==> config.mk <==
export PLATFORM = ihp-sg13g2
export DESIGN_NAME = mem_access_stage
export DESIGN_NICKNAME = d
export VERILOG_FILES = /design/src/rtl/mem_access_stage.sv
export SDC_FILE = /design/constraint.sdc
export NUM_CORES = 1
export LEC_CHECK = 0
export ABC_AREA = 1
export ABC_CLOCK_PERIOD_IN_PS = 6400
export BUFFER_PORTS_ARGS = -buffer_cell sg13g2_buf_2
export CORE_MARGIN = 22
export CORE_UTILIZATION = 59
export DETAILED_ROUTE_END_ITERATION = 10
export GPL_TIMING_DRIVEN = 0
export PLACE_DENSITY = 0.89
export SLEW_MARGIN = 20
export SYNTH_ARGS = -nofsm -noshare
export SYNTH_HDL_FRONTEND = slang
export SYNTH_SLANG_ARGS = --single-unit
export TNS_END_PERCENT = 1
==> constraint.sdc <==
create_clock -name clk_i -period 6.4 [get_ports clk_i]
set_input_delay 0.96 -clock clk_i [delete_from_list [all_inputs] [get_ports clk_i]]
set_output_delay 0.96 -clock clk_i [all_outputs]
set_load 0.05 [all_outputs]
==> src/rtl/mem_access_stage.sv <==
// ============================================================================
// mem_access_stage : RV64 memory-access stage. Single-outstanding dmem port,
//   load extension, ready/valid on both sides. Optional MEM_MISALIGN_TRAP_EN.
// Revision: 1.0 - initial release
// ============================================================================
`default_nettype none

module mem_access_stage #(
  parameter int XLEN         = 64,
  parameter int OP_WIDTH     = 12,
  parameter int OP_LOAD_BIT  = 1,
  parameter int OP_STORE_BIT = 2
) (
  input  logic                clk_i,
  input  logic                rst_i,
  input  logic                E_valid_i,
  output logic                M_ready_o,
  input  logic [XLEN-1:0]     E_valE_i,
  input  logic [XLEN-1:0]     D_rs2_data_i,
  input  logic [OP_WIDTH-1:0] F_epcode_i,
  input  logic [2:0]          F_mem_op_i,
  output logic                M_valid_o,
  input  logic                W_ready_i,
  output logic [XLEN-1:0]     M_valM_o,
  output logic                M_misalign_o,
  output logic                dmem_req_o,
  output logic                dmem_we_o,
  output logic [XLEN-1:0]     dmem_addr_o,
  output logic [XLEN-1:0]     dmem_wdata_o,
  output logic [7:0]          dmem_wstrb_o,
  input  logic                dmem_gnt_i,
  input  logic                dmem_rvalid_i,
  input  logic [XLEN-1:0]     dmem_rdata_i
);

`ifdef MEM_MISALIGN_TRAP_EN
  localparam logic TRAP_EN = 1'b1;
`else
  localparam logic TRAP_EN = 1'b0;
`endif

  typedef enum logic [1:0] {S_IDLE = 2'd0, S_REQ = 2'd1, S_RESP = 2'd2, S_DONE = 2'd3} state_t;

  state_t          state_q;
  logic            valid_q;
  logic [XLEN-1:0] valM_q;
  logic            req_q;
  logic            we_q;
  logic            is_load_q;
  logic [XLEN-1:0] addr_q;
  logic [XLEN-1:0] data_q;
  logic [2:0]      funct3_q;

  logic            is_load;
  logic            is_store;
  logic            mem_op;
  logic            misaligned;
  logic [2:0]      low_mask;
  logic [XLEN-1:0] addr_eff;
  logic            accept;
  logic [XLEN-1:0] lane;
  logic [XLEN-1:0] load_ext;
  logic [XLEN-1:0] store_rep;
  logic [7:0]      strobe_base;
  logic            w_unused;

  assign is_load  = F_epcode_i[OP_LOAD_BIT];
  assign is_store = F_epcode_i[OP_STORE_BIT];
  assign mem_op   = is_load | is_store;
  assign w_unused = ^F_epcode_i;

  always_comb begin
    low_mask   = 3'b000;
    misaligned = 1'b0;
    case (F_mem_op_i[1:0])
      2'b01:   begin low_mask = 3'b001; misaligned = E_valE_i[0]; end
      2'b10:   begin low_mask = 3'b011; misaligned = |E_valE_i[1:0]; end
      2'b11:   begin low_mask = 3'b111; misaligned = |E_valE_i[2:0]; end
      default: begin low_mask = 3'b000; misaligned = 1'b0; end
    endcase
  end

  // Without the trap, misaligned accesses are forced down to size alignment.
  assign addr_eff = {E_valE_i[XLEN-1:3], E_valE_i[2:0] & ~low_mask};

  assign M_ready_o = (state_q == S_IDLE) || ((state_q == S_DONE) && W_ready_i);
  assign accept    = E_valid_i && M_ready_o;

  assign lane = dmem_rdata_i >> {addr_q[2:0], 3'b000};

  always_comb begin
    load_ext = lane;
    case (funct3_q)
      3'b000:  load_ext = {{(XLEN-8){lane[7]}},   lane[7:0]};
      3'b001:  load_ext = {{(XLEN-16){lane[15]}}, lane[15:0]};
      3'b010:  load_ext = {{(XLEN-32){lane[31]}}, lane[31:0]};
      3'b100:  load_ext = {{(XLEN-8){1'b0}},      lane[7:0]};
      3'b101:  load_ext = {{(XLEN-16){1'b0}},     lane[15:0]};
      3'b110:  load_ext = {{(XLEN-32){1'b0}},     lane[31:0]};
      default: load_ext = lane;
    endcase
  end

  always_comb begin
    store_rep   = data_q;
    strobe_base = 8'hFF;
    case (funct3_q[1:0])
      2'b00:   begin store_rep = {8{data_q[7:0]}};  strobe_base = 8'h01; end
      2'b01:   begin store_rep = {4{data_q[15:0]}}; strobe_base = 8'h03; end
      2'b10:   begin store_rep = {2{data_q[31:0]}}; strobe_base = 8'h0F; end
      default: begin store_rep = data_q;            strobe_base = 8'hFF; end
    endcase
  end

  assign dmem_req_o   = req_q;
  assign dmem_we_o    = we_q;
  assign dmem_addr_o  = {addr_q[XLEN-1:3], 3'b000};
  assign dmem_wdata_o = store_rep << {addr_q[2:0], 3'b000};
  assign dmem_wstrb_o = we_q ? (strobe_base << addr_q[2:0]) : 8'h00;
  assign M_valid_o    = valid_q;
  assign M_valM_o     = valM_q;

  always_ff @(posedge clk_i or posedge rst_i) begin
    if (rst_i) begin
      state_q   <= S_IDLE;
      valid_q   <= 1'b0;
      valM_q    <= '0;
      req_q     <= 1'b0;
      we_q      <= 1'b0;
      is_load_q <= 1'b0;
      addr_q    <= '0;
      data_q    <= '0;
      funct3_q  <= 3'b000;
    end else if (accept) begin
      if (mem_op && !(TRAP_EN && misaligned)) begin
        state_q   <= S_REQ;
        valid_q   <= 1'b0;
        req_q     <= 1'b1;
        we_q      <= !is_load;
        is_load_q <= is_load;
        addr_q    <= addr_eff;
        data_q    <= D_rs2_data_i;
        funct3_q  <= F_mem_op_i;
      end else begin
        state_q <= S_DONE;
        valid_q <= 1'b1;
        valM_q  <= E_valE_i;
      end
    end else begin
      case (state_q)
        S_REQ: begin
          if (dmem_gnt_i) begin
            req_q <= 1'b0;
            we_q  <= 1'b0;
            if (is_load_q) begin
              state_q <= S_RESP;
            end else begin
              state_q <= S_DONE;
              valid_q <= 1'b1;
              valM_q  <= '0;
            end
          end
        end
        S_RESP: begin
          if (dmem_rvalid_i) begin
            state_q <= S_DONE;
            valid_q <= 1'b1;
            valM_q  <= load_ext;
          end
        end
        S_DONE: begin
          if (W_ready_i) begin
            state_q <= S_IDLE;
            valid_q <= 1'b0;
          end
        end
        default: state_q <= S_IDLE;
      endcase
    end
  end

`ifdef MEM_MISALIGN_TRAP_EN
  logic misalign_q;

  // Only a trapped access ever sets the flag, and it goes straight to DONE.
  always_ff @(posedge clk_i or posedge rst_i) begin
    if (rst_i) begin
      misalign_q <= 1'b0;
    end else if (accept) begin
      misalign_q <= mem_op && misaligned;
    end
  end

  assign M_misalign_o = misalign_q;
`else
  assign M_misalign_o = 1'b0;
`endif

endmodule

`default_nettype wire

# Yosys cells after proc, flatten, opt, wreduce, memory -nomap -nowiden
# Index checks and enable logic that the tools add are counted.
word_totals:
  reg_bits: 201
  inputBits: 213
  out_inout_bits: 205
  elab_cells: 81
op_classes:
  eq_ne: 19
  n_shift: 3
  n_mux: 31
  bitwise_logic: 3
  reduce_logical: 16
ops:
  columns: ["cell", "n"]
  rows:
  - ["64-bit one-hot mux with 6 select lines", 1]
  - ["64-bit 2-to-1 mux", 5]
  - ["64-bit one-hot mux with 3 select lines", 1]
  - ["64-bit one-hot mux with 2 select lines", 1]
  - ["64-bit by 6-bit << shifter with 64-bit output", 1]
  - ["64-bit by 6-bit >> shifter with 64-bit output", 1]
  - ["8-bit one-hot mux with 3 select lines", 1]
  - ["1-bit 2-to-1 mux", 13]
  - ["3-bit inequality test, second input constant", 4]
  - ["2-bit equality test, second input constant", 5]
  - ["2-bit 2-to-1 mux", 5]
  - ["5-bit AND reduction", 2]
  - ["3-bit equality test, second input constant", 3]
  - ["3-bit one-hot mux with 3 select lines", 1]
  - ["8-bit 2-to-1 mux", 1]
  - ["8-bit by 3-bit << shifter with 8-bit output", 1]
  - ["2-bit by 1-bit equality test with 1-bit output, second input constant", 3]
  - ["2-bit one-hot mux with 3 select lines", 1]
  - ["3-bit AND reduction", 2]
  - ["2-bit zero test", 2]
  - ["2-bit inequality test, second input constant", 2]
  - ["2-bit nonzero test", 2]
  - ["4-bit nonzero test", 1]
  - ["3-bit AND", 1]
  - ["other kinds (11)", 12]

# Depth between registers and ports, before layout
# Gate-level depths: netlist (run 1).
depth:
  depth_word: 6
  ltp_mapped: 15
  depth_no_buf: 11

# Least setup slack after synthesis (run 1)
# Ideal clock, no wire load.
synth_timing:
  kind: "in2out"
  startpoint: "in W_ready_i"
  endpoint: "out M_ready_o"
  arrival_time_ps: 1551
  t_required_ps: 5440
  slack_ps: 3889
  path_stages: 3
  path_buffers: 0
  cell_sequence: "nand2b_1 > inv_1 > nor3_1"
synth_between:
  elab_chain_len: 2
synth_rtl:
  columns: ["item", "line", "text"]
  rows:
  - ["start, declared", "23", "input logic W_ready_i,"]
  - ["1-bit logical AND", "86", "assign M_ready_o = (state_q == S_IDLE) || ((state_q == S_DONE) && W_ready_i);"]
  - ["1-bit logical OR", "86", null]
  - ["end, declared", "17", "output logic M_ready_o,"]
# Every way passes these cells.

# Worst setup path in the final report (run 1)
layout_timing:
  startpoint: "reg addr_q[0]"
  endpoint: "out dmem_wdata_o[54]"
layout_between:
  elab_chain_len: 1
layout_rtl:
  columns: ["item", "line", "text"]
  rows:
  - ["start, declared", "50", "logic [XLEN-1:0] addr_q;"]
  - ["start signal, assigned", "141", "addr_q <= addr_eff;"]
  - ["64-bit by 6-bit << shifter with 64-bit output", "118", "assign dmem_wdata_o = store_rep << {addr_q[2:0], 3'b000};"]
  - ["end, declared", "29", "output logic [XLEN-1:0] dmem_wdata_o,"]
# Every way passes these cells.

==> results.cfg, run 1 <==
[floorplan]
start_util = 0.596
coreArea_sq_um = 40400
die-height_um = 246
die_area_sq_um = 60500
tapCellCount = 0
rows = 53
die_w_um = 246
top_level_ports = 418

[critical_path]
worstPathArrival_ps = 2890
rr_endpoint = addr_q[16]
worstSetupStartpointType = register
rr_startpoint = state_q[0]
critPathLaunch = addr_q[0]
crit_path_end = dmem_wdata_o[54]
cp_data_required_time_ps = 5440
r2r_setup_slack_ps = 4130
worstPathMaxFanout = 8
path_class = reg2out
r2r_cells = 12
end_kind = output pin

[global_route]
gr-total-overflow = 0
grt_start_max_net_pins = 9
antenna_found_initial = 0
grt_pass1_vias = 15200
grt_pass1_wl_mm = 125
grt_usage = 0.184

[clocking]
clk_pin_slew_ps = 30
cts_tree = built
clockBufferDepth = 3
clk_latency_ps = 310
htree_levels = 2
cts_root_buf = buf_8
cts.repair.resized = 0
postCtsSetupBuffers = 0
cts_hold_buf = 0
cts_sinks = 201
cts_buffers = 31

[layout]
area_growth_pct = 26.2
fin_nets = 2555
antenna-diode-count = 0
layout-drive-gt1-share = 0.244
final_cells = 2344
final_core_utilization = 0.752

[yosys]
syn_avg_cell_area_sq_um = 13.8
yosysSeqAreaShare = 0.409
ys_ff_latch = 201
synth_cells = 1739
yosysTopAreaCell = dfrbpq_1
synthTopCellsByArea = dfrbpq_1, nand2_1, a21oi_1
synth_top_area_frac = 0.409
ys.warnings.count = 1
synth_cell_types = 30
ys.flop_type = dfrbpq_1
syn_area_sq_um = 24100

[routing]
drt-pass1-iter-count = 5
ant_nets = 0
drt-initial-drc-count = 1961
drc_errors = 0
wire_per_inst_um = 37.6
routed_wl_mm = 88.1
detail_route.vias_per_cell = 6.92
num_vias = 16200

[place]
numPlacedInstances = 2309
numPortBuffers = 403
dpl.hpwl_mm = 72.5
routabilityCongestion = 0.643

[timing]
drv_fanout = 0
maxSlewViolCount = 0
setup_viol = 0
hold_viol_final = 0
rsz0062_at_grt = false
skew_ps = 12.4
fin_crit_ps = 3850
timing.fmax_mhz = 260
period_share = 0.601
fin_setup_tns_ps = 0
slew_headroom = 0.830
whs_ps = 298
tightest_slew_ps = 427

[job]
maxCapViolations = 0

[worst_hold_path]
hold_path_class = reg2reg
hold_path_depth = 2

[run_status]
status = finished, final reports clean
flip-flops by register name, indices dropped and copies added, names as in the netlist:
signal,count
M_valM_o,64
M_valid_o,1
addr_q,64
data_q,64
dmem_req_o,1
dmem_we_o,1
funct3_q,3
is_load_q,1
state_q,2
critical path: stages (launching register included):
cell	delay (ps)
dfrbpq_1	180
buf_8	80
buf_8	70
buf_1	180
buf_4	160
buf_1	170
buf_4	160
buf_1	200
buf_2	160
buf_1	210
buf_4	170
buf_1	230
o21ai_1	170
nand2b_1	130
a22oi_1	120
buf_2	180
area by class of cell:
type                            count  area, sq um
Sequential cell                   201         9850
Multi-Input combinational cell   1220        11500
Clock buffer                       34         1430
Clock inverter                      1         5.44
Inverter                          114          648
Tie cell                            4         29.0
Buffer                            203         2050
Timing Repair Buffer              567         4850
Fill cell                        1790        10000
cell families after synthesis:
| logic type | after synthesis | synth area share |
|---|---|---|
| other | 1 | 0.000302 |
| DFF | 201 | 0.409 |
| AOI/OAI and AO/OA | 463 | 0.185 |
| muxes | 100 | 0.0754 |
| buffers and inverters | 317 | 0.112 |
| and+or+nand+nor | 657 | 0.218 |
metal layers:
metal   up-vias  GRT usage  routed length [um]
Metal1     7142          -                   -
Metal2     7356      0.417               35300
Metal3     1584      0.286               37900
Metal4      133     0.0497               13600
Metal5        -    0.00271                1260
per-stage QoR:
stage                     worst slack [ps]  instance area [sq um]
after detailed placement              3020                  28900
after global placement                 521                  27700
after CTS                             2660                  30400
final                                 2550                  30400
after global routing                  2510                  30400
after floorplan                       1820                  24100
cell usage after synthesis (all sizes together) (14+ instances only):
master    n
a21oi   222
a22oi    50
and2     14
buf     203
dfrbpq  201
inv     114
mux2    100
nand2   286
nand2b   35
nand3    64
nand4    32
nor2    183
nor3     20
o21ai   181
worst min-delay path by stage:
stage	startpoint	end	slack (ps)
final	M_valM_o[9]	M_valM_o[9]	300
after global routing	addr_q[3]	addr_q[3]	310
after CTS	M_valM_o[9]	M_valM_o[9]	300
after detailed placement	M_valM_o[9]	M_valM_o[9]	290
after global placement	addr_q[4]	addr_q[4]	280
after floorplan	addr_q[3]	addr_q[3]	270
placed cells by master (no fill, tap or decap), drive strengths merged:
cell type,instances
buf,804
nand2,286
a21oi,222
dfrbpq,201
nor2,183
o21ai,181
inv,115
mux2,100
nand3,64
a22oi,50
nand2b,35
nand4,32
nor3,20
and2,14
nand3b,9
nor2b,9
a21o,7
and3,5
tielo,4
a221oi,3
Power of run 1 is left out: the tool's default activity adds up to more than one toggle a clock period on the data nets, which glitch-free logic cannot reach.
==> inputs of run 2 (changes only) <==
--- a/config.mk
+++ b/config.mk
@@ -6,13 +6,13 @@
 export NUM_CORES = 1
 export LEC_CHECK = 0
 export ABC_AREA = 1
-export ABC_CLOCK_PERIOD_IN_PS = 6400
+export ABC_CLOCK_PERIOD_IN_PS = 4000
 export BUFFER_PORTS_ARGS = -buffer_cell sg13g2_buf_2
 export CORE_MARGIN = 22
-export CORE_UTILIZATION = 59
+export CORE_UTILIZATION = 54
 export DETAILED_ROUTE_END_ITERATION = 10
 export GPL_TIMING_DRIVEN = 0
-export PLACE_DENSITY = 0.89
+export PLACE_DENSITY = 0.82
 export SLEW_MARGIN = 20
 export SYNTH_ARGS = -nofsm -noshare
 export SYNTH_HDL_FRONTEND = slang
==> constraint.sdc (replaced) <==
create_clock -name clk_i -period 4 [get_ports clk_i]
set_input_delay 0.6 -clock clk_i [delete_from_list [all_inputs] [get_ports clk_i]]
set_output_delay 0.6 -clock clk_i [all_outputs]
set_load 0.05 [all_outputs]
==> results.cfg, run 2 (synthesis gave the netlist of run 1 again) <==
[run_status]
status = finished, final reports clean

[clocking]
htree_levels = 2
cts_root_buf = buf_8
cts_tree = built
clk_pin_slew_ps = 30
postCtsSetupBuffers = 0
clockBufferDepth = 3
clk_latency_ps = 310
cts_sinks = 201
cts_hold_buf = 0
cts_buffers = 31
cts.repair.resized = 0

[critical_path]
rr_startpoint = state_q[0]
worstPathMaxFanout = 8
cp_data_required_time_ps = 3400
critPathLaunch = addr_q[0]
path_class = reg2out
worstSetupStartpointType = register
worstPathArrival_ps = 2920
end_kind = output pin

[worst_hold_path]
hold_path_class = reg2reg
worstHoldStart = addr_q[5]

[layout]
final_common_cell = buf_2
final_cell_mix = buf_2, nand2_1, buf_1
area_growth_pct = 26.2
final_core_utilization = 0.694
antenna-diode-count = 0
fin_nets = 2556
layout-drive-gt1-share = 0.245

[place]
routabilityCongestion = 0.644
dpl.hpwl_mm = 72.7
numPortBuffers = 403

[timing]
period_share = 0.881
timing.fmax_mhz = 284
setup_viol = 0
tightest_slew_ps = 473
rsz0062_at_grt = false
hold_viol_final = 0
slew_headroom = 0.811
fin_setup_tns_ps = 0
fin_crit_ps = 3520
drv_fanout = 0
skew_ps = 5.31
maxSlewViolCount = 0

[floorplan]
coreArea_sq_um = 43800
die_w_um = 255
rows = 55
top_level_ports = 418
tapCellCount = 0
die-height_um = 255
start_util = 0.549
die_area_sq_um = 65100

[routing]
drc_errors = 0
num_vias = 15800
routed_wl_mm = 87.3
wire_per_inst_um = 37.2
detail_route.vias_per_cell = 6.74
drt-initial-drc-count = 1727
drt-pass1-iter-count = 5
ant_nets = 0

[global_route]
grt_pass1_vias = 15100
antenna_found_initial = 0
grt_usage = 0.171
grt_start_max_net_pins = 9
gr-total-overflow = 0
grt_pass1_wl_mm = 123

[job]
maxCapViolations = 0
## run 2: cell count changes in the layout (fill, tap and decap cells not counted)
cell   previous run  this run
buf_1           269       270
inv_1           108       107
inv_2             5         6
## run 2: final cells by class
cell class	instances	area [sq um]
fillers	2127	13400
multi-input cells	1220	11500
flip-flops and latches	201	9850
repair buffers	568	4850
plain buffers	203	2050
clock buffers	34	1430
inverters	114	650
tie cells	4	29.0
clock inverters	1	5.44
## run 2: critical path, stage by stage, from the launching register on
cell and delay, ps:
dfrbpq_1 190, buf_8 90, buf_8 70, buf_1 170, buf_4 150, buf_1 170, buf_4 160, buf_1 190
buf_2 150, buf_1 240, buf_4 190, buf_1 240, a21oi_1 150, a22oi_1 130, a21oi_1 150, buf_2 180
## run 2: worst paths after layout
path                       cells after the start  slack, ps                to
max                                           15        480  dmem_wdata_o[49]
min                                            2        290         addr_q[5]
max reg2reg                                   12       1720        addr_q[12]
min reg2reg                                    2        290         addr_q[5]
max in group asynchronous                      7       2250      M_valM_o[29]
min in group asynchronous                      4       1010         data_q[7]
## run 2: through the flow
step | cells | area [sq um] | worst slack (ps) | hold slack [ps]
finish | 2345 | 30400 | 477 | 292
detailed placement | 2310 | 28900 | 931 | 287
global placement | 2145 | 27800 | 620 | 277
global route | 2345 | 30400 | 409 | 309
floorplan | 1742 | 24100 | 1460 | 266
CTS | 2345 | 30400 | 591 | 291
## run 2: metal layers
layer   GRT usage  vias up  routed length, um
Metal3      0.275     1395              38700
Metal1          -     7142                  -
Metal4     0.0398      132              12100
Metal5    0.00335        -               1480
Metal2      0.380     7133              35000
Power of run 2 is left out for the same reason.
==> inputs of run 3 (changes only) <==
--- a/config.mk
+++ b/config.mk
@@ -9,10 +9,10 @@
 export ABC_CLOCK_PERIOD_IN_PS = 4000
 export BUFFER_PORTS_ARGS = -buffer_cell sg13g2_buf_2
 export CORE_MARGIN = 22
-export CORE_UTILIZATION = 54
+export CORE_UTILIZATION = 50
 export DETAILED_ROUTE_END_ITERATION = 10
 export GPL_TIMING_DRIVEN = 0
-export PLACE_DENSITY = 0.82
+export PLACE_DENSITY = 0.77
 export SLEW_MARGIN = 20
 export SYNTH_ARGS = -nofsm -noshare
 export SYNTH_HDL_FRONTEND = slang
==> constraint.sdc (replaced) <==
create_clock -name clk_i -period 4 [get_ports clk_i]
set_input_delay 0.6 -clock clk_i [delete_from_list [all_inputs] [get_ports clk_i]]
set_output_delay 0.6 -clock clk_i [all_outputs]
set_load 0.1 [all_outputs]
==> results.cfg, run 3 (synthesis gave the netlist of run 1 again) <==
[run_status]
status = finished, final reports clean

[floorplan]
die-height_um = 263
coreArea_sq_um = 47200
die_area_sq_um = 69400
rows = 57
die_w_um = 263
top_level_ports = 418
tapCellCount = 0
start_util = 0.510

[layout]
final_cell_mix = buf_2, nand2_1, buf_1
final_common_cell = buf_2
antenna-diode-count = 0
final_core_utilization = 0.644
fin_nets = 2555
layout-drive-gt1-share = 0.245
area_growth_pct = 26.2

[timing]
hold_viol_final = 0
whs_ps = 292
rsz0062_at_grt = false
fin_ws_ps = 314
fin_crit_ps = 3690
period_share = 0.922
slew_headroom = 0.818
maxSlewViolCount = 0
fin_setup_tns_ps = 0
drv_fanout = 0
timing.fmax_mhz = 271
skew_ps = 7.17
setup_viol = 0
tightest_slew_ps = 458

[place]
pre_cts_slack_ps = 791
dpl.hpwl_mm = 74.0
routabilityCongestion = 0.627
numPortBuffers = 403

[critical_path]
cp_top_family = buffers and inverters
worstSetupStartpointType = register
rr_startpoint = state_q[1]
worstPathArrival_ps = 3090
path_class = reg2out
critPathMaxStageDelay_ps = 250
worstPathMaxFanout = 8
r2r_setup_slack_ps = 1760
critPathBufInv = 12
cp_cell_sequence = buf_8 > buf_8 > buf_1 > buf_4 > buf_1 > buf_4 > buf_1 > buf_2 > buf_1 > buf_4 > buf_1 > a21oi_1 > a22oi_1 > a21oi_1 > buf_2
end_kind = output pin
cpMaxStageDelayCell = buf_1
rr_endpoint = addr_q[12]
cp_data_required_time_ps = 3400
cp_common_cell = buf_1
r2r_cells = 12

[global_route]
grt_usage = 0.162
antenna_found_initial = 0
grt_pass1_wl_mm = 123
grt_pass1_vias = 15200
grt_start_max_net_pins = 9
gr-total-overflow = 0

[clocking]
clockBufferDepth = 3
postCtsSetupBuffers = 0
cts_hold_buf = 0
cts_root_buf = buf_8
cts_tree = built
clk_latency_ps = 310
htree_levels = 2
cts_sinks = 201
cts.repair.resized = 0
clk_pin_slew_ps = 30
cts_buffers = 31

[worst_hold_path]
hold_path_class = reg2reg
min_to = addr_q[5]
worstHoldStart = addr_q[5]
hold_path_depth = 2

[routing]
num_vias = 15700
routedLengthmetal2_mm = 35.8
drt-initial-drc-count = 1514
detail_route.vias_per_cell = 6.70
maxUsedRoutingLayer = Metal5
wl_metal3_mm = 40.7
drt-pass1-iter-count = 5
wire_per_inst_um = 37.9
wl_metal4_mm = 11.5
ant_nets = 0
drc_errors = 0
routed_wl_mm = 88.8

[job]
maxCapViolations = 0
[run 3: changes by cell type in the layout (fill, tap and decap cells not counted)]
cell and delta:
buf_1 -1
[run 3: worst max-delay path by stage]
stage	from	endpoint	slack, ps	cells past startpoint
after floorplan	rst_i	M_valM_o[0]	1460	1
after global routing	addr_q[0]	dmem_wdata_o[63]	230	16
after CTS	addr_q[0]	dmem_wdata_o[49]	450	15
after global placement	rst_i	addr_q[23]	610	2
final	addr_q[0]	dmem_wdata_o[49]	310	15
after detailed placement	addr_q[0]	dmem_wdata_o[49]	790	15
[run 3: metrics by stage]
stage	cell area [sq um]	instances
2_1_floorplan	24100	1742
3_3_place_gp	27800	2145
3_5_place_dp	28900	2309
4_1_cts	30400	2344
5_1_grt	30400	2344
6_report	30400	2344
[run 3: final cells by class]
| class | instances | area (sq um) |
|---|---|---|
| buffer | 203 | 2050 |
| clock buffer | 34 | 1430 |
| clock inverter | 1 | 5.44 |
| fill | 2474 | 16800 |
| inverter | 114 | 650 |
| multi-input combinational | 1220 | 11500 |
| sequential | 201 | 9850 |
| tie | 4 | 29.0 |
| timing repair buffer | 567 | 4850 |
[run 3: metal layers]
| metal | track usage | vias up |
|---|---|---|
| Metal1 | - | 7134 |
| Metal2 | 0.358 | 7210 |
| Metal4 | 0.0366 | 106 |
| Metal3 | 0.265 | 1247 |
| Metal5 | 0.000398 | - |
[run 3: worst register-to-register path, stage delays in order (launching register included)]
cell	delay, ps
dfrbpq_1	200
inv_1	60
nor2_1	60
nor2_2	90
nand3_1	120
buf_8	120
a21oi_2	60
buf_4	110
buf_4	120
buf_1	350
buf_4	250
buf_1	340
mux2_1	240
Power of run 3 is left out for the same reason.
